$ cat src/rtl/alu_pkg.sv
// Shared constants for the ALU multiply/divide unit: op codes, widths, FSM encoding.
package alu_pkg;

    localparam int ALU_WIDTH = 16;
    localparam int ALU_CNT_W = 5;

    localparam logic OP_MUL = 1'b0;
    localparam logic OP_DIV = 1'b1;

    typedef logic [1:0] state_t;

    localparam state_t IDLE = 2'd0;
    localparam state_t BUSY = 2'd1;
    localparam state_t DONE = 2'd2;

    localparam logic [ALU_WIDTH-1:0] DIV0_QUOTIENT = '1;

endpackage

$ cat src/rtl/muldiv_sign_fix.sv
// Two's-complement conditioning for alu_muldiv: operand magnitudes before iterating,
// result negation after. Only built with ALU_MULDIV_SIGNED_EN defined.
`ifdef ALU_MULDIV_SIGNED_EN
module muldiv_sign_fix #(
    parameter int WIDTH = 16
) (
    input  logic               signed_en,
    input  logic [WIDTH-1:0]   a,
    input  logic [WIDTH-1:0]   b,
    output logic [WIDTH-1:0]   a_mag,
    output logic [WIDTH-1:0]   b_mag,
    output logic               neg_q,
    output logic               neg_r,
    input  logic               fix_neg_q,
    input  logic               fix_neg_r,
    input  logic [2*WIDTH-1:0] prod_in,
    input  logic [WIDTH-1:0]   quo_in,
    input  logic [WIDTH-1:0]   rem_in,
    output logic [2*WIDTH-1:0] prod_out,
    output logic [WIDTH-1:0]   quo_out,
    output logic [WIDTH-1:0]   rem_out
);

    logic a_neg;
    logic b_neg;

    assign a_neg = signed_en & a[WIDTH-1];
    assign b_neg = signed_en & b[WIDTH-1];

    // The most negative value maps onto itself, which the unsigned core handles correctly.
    assign a_mag = a_neg ? (~a + 1'b1) : a;
    assign b_mag = b_neg ? (~b + 1'b1) : b;

    // Product and quotient share a sign rule; the remainder follows the dividend.
    assign neg_q = a_neg ^ b_neg;
    assign neg_r = a_neg;

    assign prod_out = fix_neg_q ? (~prod_in + 1'b1) : prod_in;
    assign quo_out  = fix_neg_q ? (~quo_in + 1'b1)  : quo_in;
    assign rem_out  = fix_neg_r ? (~rem_in + 1'b1)  : rem_in;

endmodule
`endif

$ cat src/rtl/alu_muldiv.sv
// Multi-cycle shift-add multiplier / restoring divider, one bit per clock.
// Define ALU_MULDIV_SIGNED_EN to honour op_signed (two's-complement operands).
module alu_muldiv
    import alu_pkg::*;
#(
    parameter int WIDTH = ALU_WIDTH,
    parameter int CNT_W = ALU_CNT_W
) (
    input  logic             clk,
    input  logic             reset,
    input  logic [WIDTH-1:0] from_bus,
    input  logic             Y_in,
    input  logic             start,
    input  logic             op,
    input  logic             op_signed,
    output logic             busy,
    output logic             result_valid,
    output logic [WIDTH-1:0] result_hi,
    output logic [WIDTH-1:0] result_lo,
    output logic             div_by_zero
);

    state_t             state;
    logic [WIDTH-1:0]   opa;
    logic [WIDTH-1:0]   mcand;      // multiplicand for MUL, divisor for DIV
    logic [2*WIDTH-1:0] acc;        // MUL: {partial sum, multiplier}; DIV: low half dividend/quotient
    logic [WIDTH-1:0]   rem;
    logic [CNT_W-1:0]   count;
    logic               op_q;

    logic [2*WIDTH-1:0] acc_next;
    logic [WIDTH-1:0]   rem_next;
    logic [WIDTH:0]     mul_sum;
    logic [WIDTH:0]     div_shift;
    logic [WIDTH:0]     div_trial;

    logic [WIDTH-1:0]   a_mag;
    logic [WIDTH-1:0]   b_mag;
    logic [2*WIDTH-1:0] prod_final;
    logic [WIDTH-1:0]   quo_final;
    logic [WIDTH-1:0]   rem_final;

    logic last_iter;
    logic launch;
    logic div_zero_launch;

    assign busy         = (state == BUSY);
    assign result_valid = (state == DONE);
    assign last_iter    = (count == CNT_W'(WIDTH - 1));
    assign launch       = (state == IDLE) && start;
    assign div_zero_launch = (op == OP_DIV) && (from_bus == '0);

    // NOTE: every variable driven here gets a default first, so no path can infer a latch.
    always_comb begin
        acc_next  = acc;
        rem_next  = rem;
        mul_sum   = {1'b0, acc[2*WIDTH-1:WIDTH]} + (acc[0] ? {1'b0, mcand} : '0);
        div_shift = {rem, acc[WIDTH-1]};
        div_trial = div_shift - {1'b0, mcand};
        if (op_q == OP_MUL) begin
            acc_next = {mul_sum, acc[WIDTH-1:1]};
        end else if (!div_trial[WIDTH]) begin
            rem_next = div_trial[WIDTH-1:0];
            acc_next = {acc[2*WIDTH-1:WIDTH], acc[WIDTH-2:0], 1'b1};
        end else begin
            rem_next = div_shift[WIDTH-1:0];
            acc_next = {acc[2*WIDTH-1:WIDTH], acc[WIDTH-2:0], 1'b0};
        end
    end

`ifdef ALU_MULDIV_SIGNED_EN
    logic pre_neg_q;
    logic pre_neg_r;
    logic neg_q;
    logic neg_r;

    muldiv_sign_fix #(.WIDTH(WIDTH)) u_sign_fix (
        .signed_en (op_signed),
        .a         (opa),
        .b         (from_bus),
        .a_mag     (a_mag),
        .b_mag     (b_mag),
        .neg_q     (pre_neg_q),
        .neg_r     (pre_neg_r),
        .fix_neg_q (neg_q),
        .fix_neg_r (neg_r),
        .prod_in   (acc_next),
        .quo_in    (acc_next[WIDTH-1:0]),
        .rem_in    (rem_next),
        .prod_out  (prod_final),
        .quo_out   (quo_final),
        .rem_out   (rem_final)
    );

    always_ff @(posedge clk) begin
        if (reset) begin
            neg_q <= 1'b0;
            neg_r <= 1'b0;
        end else if (launch) begin
            neg_q <= pre_neg_q;
            neg_r <= pre_neg_r;
        end
    end
`else
    logic unused_op_signed;

    assign unused_op_signed = op_signed;
    assign a_mag      = opa;
    assign b_mag      = from_bus;
    assign prod_final = acc_next;
    assign quo_final  = acc_next[WIDTH-1:0];
    assign rem_final  = rem_next;
`endif

    // NOTE: sequential state uses non-blocking assignments so every register samples pre-edge values.
    always_ff @(posedge clk) begin
        if (reset) begin
            state       <= IDLE;
            opa         <= '0;
            mcand       <= '0;
            acc         <= '0;
            rem         <= '0;
            count       <= '0;
            op_q        <= OP_MUL;
            result_hi   <= '0;
            result_lo   <= '0;
            div_by_zero <= 1'b0;
        end else begin
            // A start in the same cycle still sees the old opa.
            if (Y_in) begin
                opa <= from_bus;
            end
            case (state)
                IDLE: begin
                    if (start) begin
                        op_q        <= op;
                        count       <= '0;
                        rem         <= '0;
                        div_by_zero <= 1'b0;
                        if (div_zero_launch) begin
                            result_lo   <= DIV0_QUOTIENT;
                            result_hi   <= opa;
                            div_by_zero <= 1'b1;
                            state       <= DONE;
                        end else begin
                            mcand <= (op == OP_MUL) ? a_mag : b_mag;
                            acc   <= {{WIDTH{1'b0}}, ((op == OP_MUL) ? b_mag : a_mag)};
                            state <= BUSY;
                        end
                    end
                end
                BUSY: begin
                    acc   <= acc_next;
                    rem   <= rem_next;
                    count <= count + 1'b1;
                    if (last_iter) begin
                        state <= DONE;
                        if (op_q == OP_MUL) begin
                            {result_hi, result_lo} <= prod_final;
                        end else begin
                            result_hi <= rem_final;
                            result_lo <= quo_final;
                        end
                    end
                end
                DONE:    state <= IDLE;
                default: state <= IDLE;
            endcase
        end
    end

endmodule

$ cat config.mk
export PLATFORM = ihp-sg13g2
export DESIGN_NAME = alu_muldiv
export DESIGN_NICKNAME = d
export VERILOG_FILES = /design/src/rtl/alu_pkg.sv /design/src/rtl/muldiv_sign_fix.sv /design/src/rtl/alu_muldiv.sv
export SDC_FILE = /design/constraint.sdc
export NUM_CORES = 1
export LEC_CHECK = 0
export ABC_CLOCK_PERIOD_IN_PS = 2300
export BUFFER_PORTS_ARGS = -buffer_cell sg13g2_buf_4
export CAP_MARGIN = 5
export CORE_AREA = 20 20 151 283
export DETAILED_ROUTE_END_ITERATION = 7
export DIE_AREA = 0 0 171 303
export PLACE_DENSITY = 0.75
export SLEW_MARGIN = 30
export SYNTH_ARGS = -nofsm -noshare
export SYNTH_HDL_FRONTEND = slang
export SYNTH_SLANG_ARGS = --single-unit
$ cat constraint.sdc
create_clock -name clk -period 2.3 [get_ports clk]
set_clock_uncertainty 0.1 [all_clocks]
set_input_delay 0.23 -clock clk [delete_from_list [all_inputs] [get_ports clk]]
set_output_delay 0.23 -clock clk [all_outputs]
set_load 0.02 [all_outputs]
======== After elaboration in Yosys (flattened, before gate mapping) ========
Cells that the tools add are included.
storage, ports and cells
  word-level logic and storage cells ...... 59
  output and inout port bits .............. 35
  bits in registers ....................... 121
  bits of input ports ..................... 22
operators by class
  reductions and logical operators ........ 10
  add/subtract/negate cells ............... 3
  mux-type cells .......................... 28
  equal/unequal tests ..................... 7
  bitwise gates (word level) .............. 1
operator list
  cell                   count
  $mux W16               13
  $mux W32               3
  $pmux W16 S2           3
  $pmux W32 S2           1
  $add A16 B16 Y17       1
  $sub A17 B16 Y17       1
  $logic_not A16 Y1      1
  $pmux W5 S2            1
  $mux W2                3
  $ne A2 B2 Y1 const B   3
  $reduce_and A2 Y1      3
  $reduce_and A3 Y1      2
  $add A5 B1 Y5 const B  1
  $eq A5 B4 Y1 const B   1
  $mux W5                1
  $pmux W2 S2            1
  $reduce_and A4 Y1      1
  $eq A2 B1 Y1 const B   1
  $eq A2 B2 Y1 const B   1
  $logic_not A2 Y1       1
  $mux W1                2
  $ne A2 B1 Y1 const B   1
  $reduce_bool A2 Y1     1
  $logic_and A1 B1 Y1    1
  $not A1 Y1             1

======== Longest topological paths before layout ========
  depth in word-level cells ............... 6
  depth in mapped cells ................... 15
  mapped depth without buffers ............ 12

======== Worst setup path after synthesis ========
OpenSTA, ideal clock, no wires.
  path type ............................... register to register
  start point ............................. register mcand[1]
  end point ............................... register result_hi[13]
  buffers on the path ..................... 2
  cell stages (with the launch flop) ...... 15
  path slack .............................. -16 ps
  data required time ...................... 2061 ps
  clock period less this slack ............ 2316 ps
  data arrival time ....................... 2077 ps
  library setup time ...................... 139 ps
  cells stage by stage .................... dfrbpq_1 -> buf_16 -> a22oi_1 -> nor2_2 -> a221oi_1 -> nand4_1 -> buf_4 -> a221oi_1 -> nor4_1 -> nor4_2 -> o21ai_1 -> a221oi_1 -> xnor2_1 -> mux2_1 -> a221oi_1
between the ends
  cells in the longest elaborated chain, start to end .. 6
  elaborated cells between the ends (all ways) .. 9
  classes of those cells .................. add/sub: 2; mux: 7
RTL lines
  item                                                 RTL line                            text
  from (decl)                                          alu_muldiv.sv:25                    logic [WIDTH-1:0] mcand;
  from (signal assigned)                               alu_muldiv.sv:146                   mcand <= (op == OP_MUL) ? a_mag : b_mag;
  $sub A17 B16 Y17 / $mux W16 (equally long branches)  alu_muldiv.sv:59, alu_muldiv.sv:57
  $mux W16 / $add A16 B16 Y17 (equally long branches)  alu_muldiv.sv:62, alu_muldiv.sv:57
  $mux W16 / $mux W32 (equally long branches)          alu_muldiv.sv:60                    if (op_q == OP_MUL) begin
  $mux W16 (*)                                         alu_muldiv.sv:158                   if (op_q == OP_MUL) begin
  $mux W16 (*)                                         alu_muldiv.sv:156                   if (last_iter) begin
  $pmux W16 S2 (*)                                     alu_muldiv.sv:133                   case (state)
  to (signal assigned)                                 alu_muldiv.sv:142                   result_hi <= opa;
  to (signal assigned)                                 alu_muldiv.sv:159                   {result_hi, result_lo} <= prod_final;
  to (signal assigned)                                 alu_muldiv.sv:161                   result_hi <= rem_final;
  to (decl)                                            alu_muldiv.sv:18                    output logic [WIDTH-1:0] result_hi,
Every way passes the cells marked *; elsewhere a longest branch is shown, timed or not. The select of a mux whose other input is x is not followed.
A chain may end at the register's enable or synchronous reset.

======== Worst setup path after layout ========
  start point ............................. register acc[16]
  end point ............................... register acc[30]
between the ends
  cells in the longest elaborated chain, start to end .. 3
RTL lines
  item                    RTL line           text
  from (decl)             alu_muldiv.sv:26   logic [2*WIDTH-1:0] acc;
  from (signal assigned)  alu_muldiv.sv:147  acc <= {{WIDTH{1'b0}}, ((op == OP_MUL) ? b_mag : a_mag)};
  from (signal assigned)  alu_muldiv.sv:153  acc <= acc_next;
  $add A16 B16 Y17        alu_muldiv.sv:57   mul_sum = {1'b0, acc[2*WIDTH-1:WIDTH]} + (acc[0] ? {1'b0, mcand} : '0);
  $mux W32                alu_muldiv.sv:60
  $pmux W32 S2            alu_muldiv.sv:133
Every way passes these cells.

==> impl_metrics.env <==
export IMPL_routabilityCongestion=0.517
export IMPL_fmax_mhz=415
export IMPL_place_inst=1352
export IMPL_relSlewSlack=0.817
export IMPL_drive_gt1_frac=0.114
export IMPL_tns_ns=-0.638
export IMPL_dieArea_um2=51800
export IMPL_ios=57
export IMPL_ir_worst_vdd_mv=4.75
export IMPL_syn_avg_cell_area_um2=13.6
export IMPL_cp_max_fo=3
export IMPL_hold_viol_final=0
export IMPL_hp_class="input port to flip-flop"
export IMPL_critPathLaunch="acc[16]$_SDFFE_PP0P_"
export IMPL_drt_initial_drc_count=687
export IMPL_powerDensity_nw_per_um2=334
export IMPL_maxCapViolations=0
export IMPL_clk_latency_ns=0.37
export IMPL_finalNetCount=1470
export IMPL_synth_largest_area_cell="dfrbpq_1"
export IMPL_tap_cell_count=0
export IMPL_wl_metal4_um=3670
export IMPL_synth_seq_area_share=0.395
export IMPL_synth_area_um2=15000
export IMPL_grt_max_degree=17
export IMPL_hpwl_um=27000
export IMPL_area_growth_pct=30.6
export IMPL_ys_ff_latch=121
export IMPL_root_buffer="buf_8"
export IMPL_leakagePower_nw=992
export IMPL_yosys_warnings=1
export IMPL_fin_crit_ns=2.41
export IMPL_critPathArrivalTime_ns=2.56
export IMPL_power_frac_comb=0.097
export IMPL_outcome="finished, violations left"
export IMPL_chipWidth_um=171
export IMPL_hold_ws_ns=0.123
export IMPL_intPower_mw=5.27
export IMPL_start_kind="flip-flop"
export IMPL_critPathKind="flip-flop to flip-flop"
export IMPL_vias=8812
export IMPL_wire_per_inst_um=24.0
export IMPL_finalCritPeriodShare=1.05
export IMPL_antenna_found_initial=0
export IMPL_synth_top_area_share=0.395
export IMPL_p_sw_mw=1.26
export IMPL_cts_sinks=121
export IMPL_overflow=0
export IMPL_io_buffer_count=55
export IMPL_num_rows=68
export IMPL_drc=0
export IMPL_die_h_um=303
export IMPL_htree_levels=5
export IMPL_drv_fanout=1
export IMPL_cts_tree="done"
export IMPL_drt_pass1_iterations=5
export IMPL_wl_metal3_um=11800
export IMPL_synth_distinct_cells=34
export IMPL_ys_top_cells_by_area="dfrbpq_1 (40%), o21ai_1 (6.7%), nor2_1 (6.6%)"
export IMPL_grt_pass1_vias=8041
export IMPL_r2r_start="acc[16]$_SDFFE_PP0P_"
export IMPL_pwr_share_seq=0.456
export IMPL_clk_pin_slew_ns=0.02
export IMPL_required_ns=2.45
export IMPL_min_delay_start="Y_in"
export IMPL_routed_wl_um=34800
export IMPL_setup_viol=11
export IMPL_dp_slack_ns=-0.117
export IMPL_worst_pin_slew_ns=0.459
export IMPL_synth_cells=1103
export IMPL_cts_buffers=49
export IMPL_metal2_length_um=19400
export IMPL_clkPwrFrac=0.446
export IMPL_end_kind="flip-flop"
export IMPL_final_cells=1453
export IMPL_violations="max-fanout violations, negative setup slack"
export IMPL_slew_viol_final=0
export IMPL_ant_nets=0
export IMPL_fin_ws_ns=-0.110
export IMPL_ctsLongestPathBuffers=3
export IMPL_start_util=0.447
export IMPL_track_usage=0.0912
export IMPL_grt_setup_unrepaired="yes"
export IMPL_antenna_cells=0
export IMPL_via_per_inst=6.06
export IMPL_grt_pass1_wl_um=53900
export IMPL_swShare=0.193
export IMPL_core_area_um2=33600
-- final cells by class --
cell class | count | area [um^2]
multi-input combinational | 843 | 8180
fill | 1847 | 14000
tie | 121 | 878
sequential | 121 | 5940
clock inverter | 7 | 38.1
inverter | 36 | 196
clock buffer | 49 | 1500
timing repair buffer | 276 | 2840
-- metal layers --
| metal | track usage | up-vias | part of all wire |
|---|---|---|---|
| Metal2 | 0.264 | 3917 | 0.56 |
| Metal3 | 0.109 | 492 | 0.34 |
| Metal5 | 0 | - | 0.00023 |
| Metal1 | - | 4399 | - |
| Metal4 | 0.00811 | 4 | 0.11 |
-- registers in the layout, indices dropped and copies added (netlist names) --
name         cells
result_hi       16
acc             32
state            2
count            5
result_lo       16
op_q             1
rem             16
a_mag           16
mcand           16
div_by_zero      1
-- worst max-delay path: stages, from the launching register on --
cell	delay, ns
dfrbpq_2	0.18
a22oi_1	0.15
nor2_2	0.08
a221oi_1	0.19
nand4_1	0.13
buf_2	0.12
buf_1	0.08
buf_8	0.08
a221oi_1	0.21
nor4_2	0.09
a221oi_1	0.14
buf_2	0.12
a22oi_1	0.07
or3_1	0.20
xnor2_1	0.09
nand2_1	0.09
buf_1	0.10
a21oi_1	0.06
-- worst paths after layout --
path	end	slack, ns	cells past startpoint
worst min-delay path	a_mag[7]$_SDFFE_PP0P_	0.12	4
worst max-delay path	acc[30]$_SDFFE_PP0P_	-0.11	17
worst max register to register	acc[30]$_SDFFE_PP0P_	-0.11	17
worst min register to register	result_hi[0]$_SDFFE_PP0P_	0.20	2
-- cell usage after synthesis --
| cell type | n |
|---|---|
| nor2_1 | 137 |
| nand2_1 | 123 |
| dfrbpq_1 | 121 |
| o21ai_1 | 110 |
| buf_1 | 97 |
| a21oi_1 | 96 |
| nand2b_1 | 55 |
| xnor2_1 | 45 |
| inv_1 | 36 |
| nand3_1 | 33 |
| nor2b_1 | 31 |
| and2_1 | 29 |
| a221oi_1 | 26 |
| a22oi_1 | 25 |
| or2_1 | 23 |
| nor3_1 | 22 |
| mux2_1 | 21 |
| a21o_1 | 15 |
| nor4_1 | 13 |
| xor2_1 | 13 |
| nand3b_1 | 7 |
| nand4_1 | 5 |
| or3_1 | 4 |
| and3_1 | 3 |
| buf_2 | 2 |
| nor4_2 | 2 |
| or4_1 | 2 |
| a21oi_2 | 1 |
| buf_16 | 1 |
| buf_4 | 1 |
| buf_8 | 1 |
| nand2_2 | 1 |
| nor2_2 | 1 |
| tiehi | 1 |
-- per-stage QoR --
step	cell area, um^2	power [mW]	utilization
6_report	19600	6.54	0.583
5_1_grt	19600	6.74	0.583
4_1_cts	19400	6.53	0.578
3_5_place_dp	17300	3.58	0.516
3_3_place_gp	17300	3.57	0.516
2_1_floorplan	15900	3.39	-
-- power by group through the flow --
| stage | Clock (mW) | Combinational, mW | Sequential, mW |
|---|---|---|---|
| after floorplan | 0 | 0.411 | 2.97 |
| after global placement | 0 | 0.571 | 3.00 |
| after detailed placement | 0 | 0.580 | 3.00 |
| after CTS | 2.93 | 0.616 | 2.98 |
| after global routing | 3.05 | 0.702 | 2.99 |
| final | 2.92 | 0.637 | 2.98 |
-- repair_timing --
action                                  CTS  global route
pin swaps                                26            27
gates resized for setup                  14            19
endpoints found under the hold margin    18             0
endpoints found under the setup margin   14            41
setup buffers                            10            13
cloned                                    0             0
hold buffers                             23             0
-- cells by family after synthesis --
family,count (synthesis),synth area share
mux,21,0.0254
other cells,1,0.000484
xor+xnor,58,0.0562
buf+inv,138,0.0668
simple gates,491,0.274
compound gates,273,0.182
flops,121,0.395
-- cells in the final DEF (no fill, tap or decap), types with 3 or more instances in the layout --
cell             n
mux2_1          21
nor2_1         133
and2_1          29
buf_2           17
and3_1           3
a21oi_2          3
buf_8           43
nand2b_1        55
buf_4           60
nor2_2           5
a21oi_1         94
or3_1            4
inv_1           43
dfrbpq_2         6
buf_1          166
xor2_1          13
nand4_1          5
nand3_1         33
nand3b_1         7
nor4_1           7
tiehi          121
or2_1           23
nor4_2           8
a22oi_1         25
nor2b_1         31
a21o_1          14
nor3_1          17
nand2_1        122
dfrbpq_1       115
xnor2_1         45
buf_16          16
nor3_2           5
dlygate4sd3_1   23
o21ai_1        110
a221oi_1        26
Power figures use the tool's default switching activity.
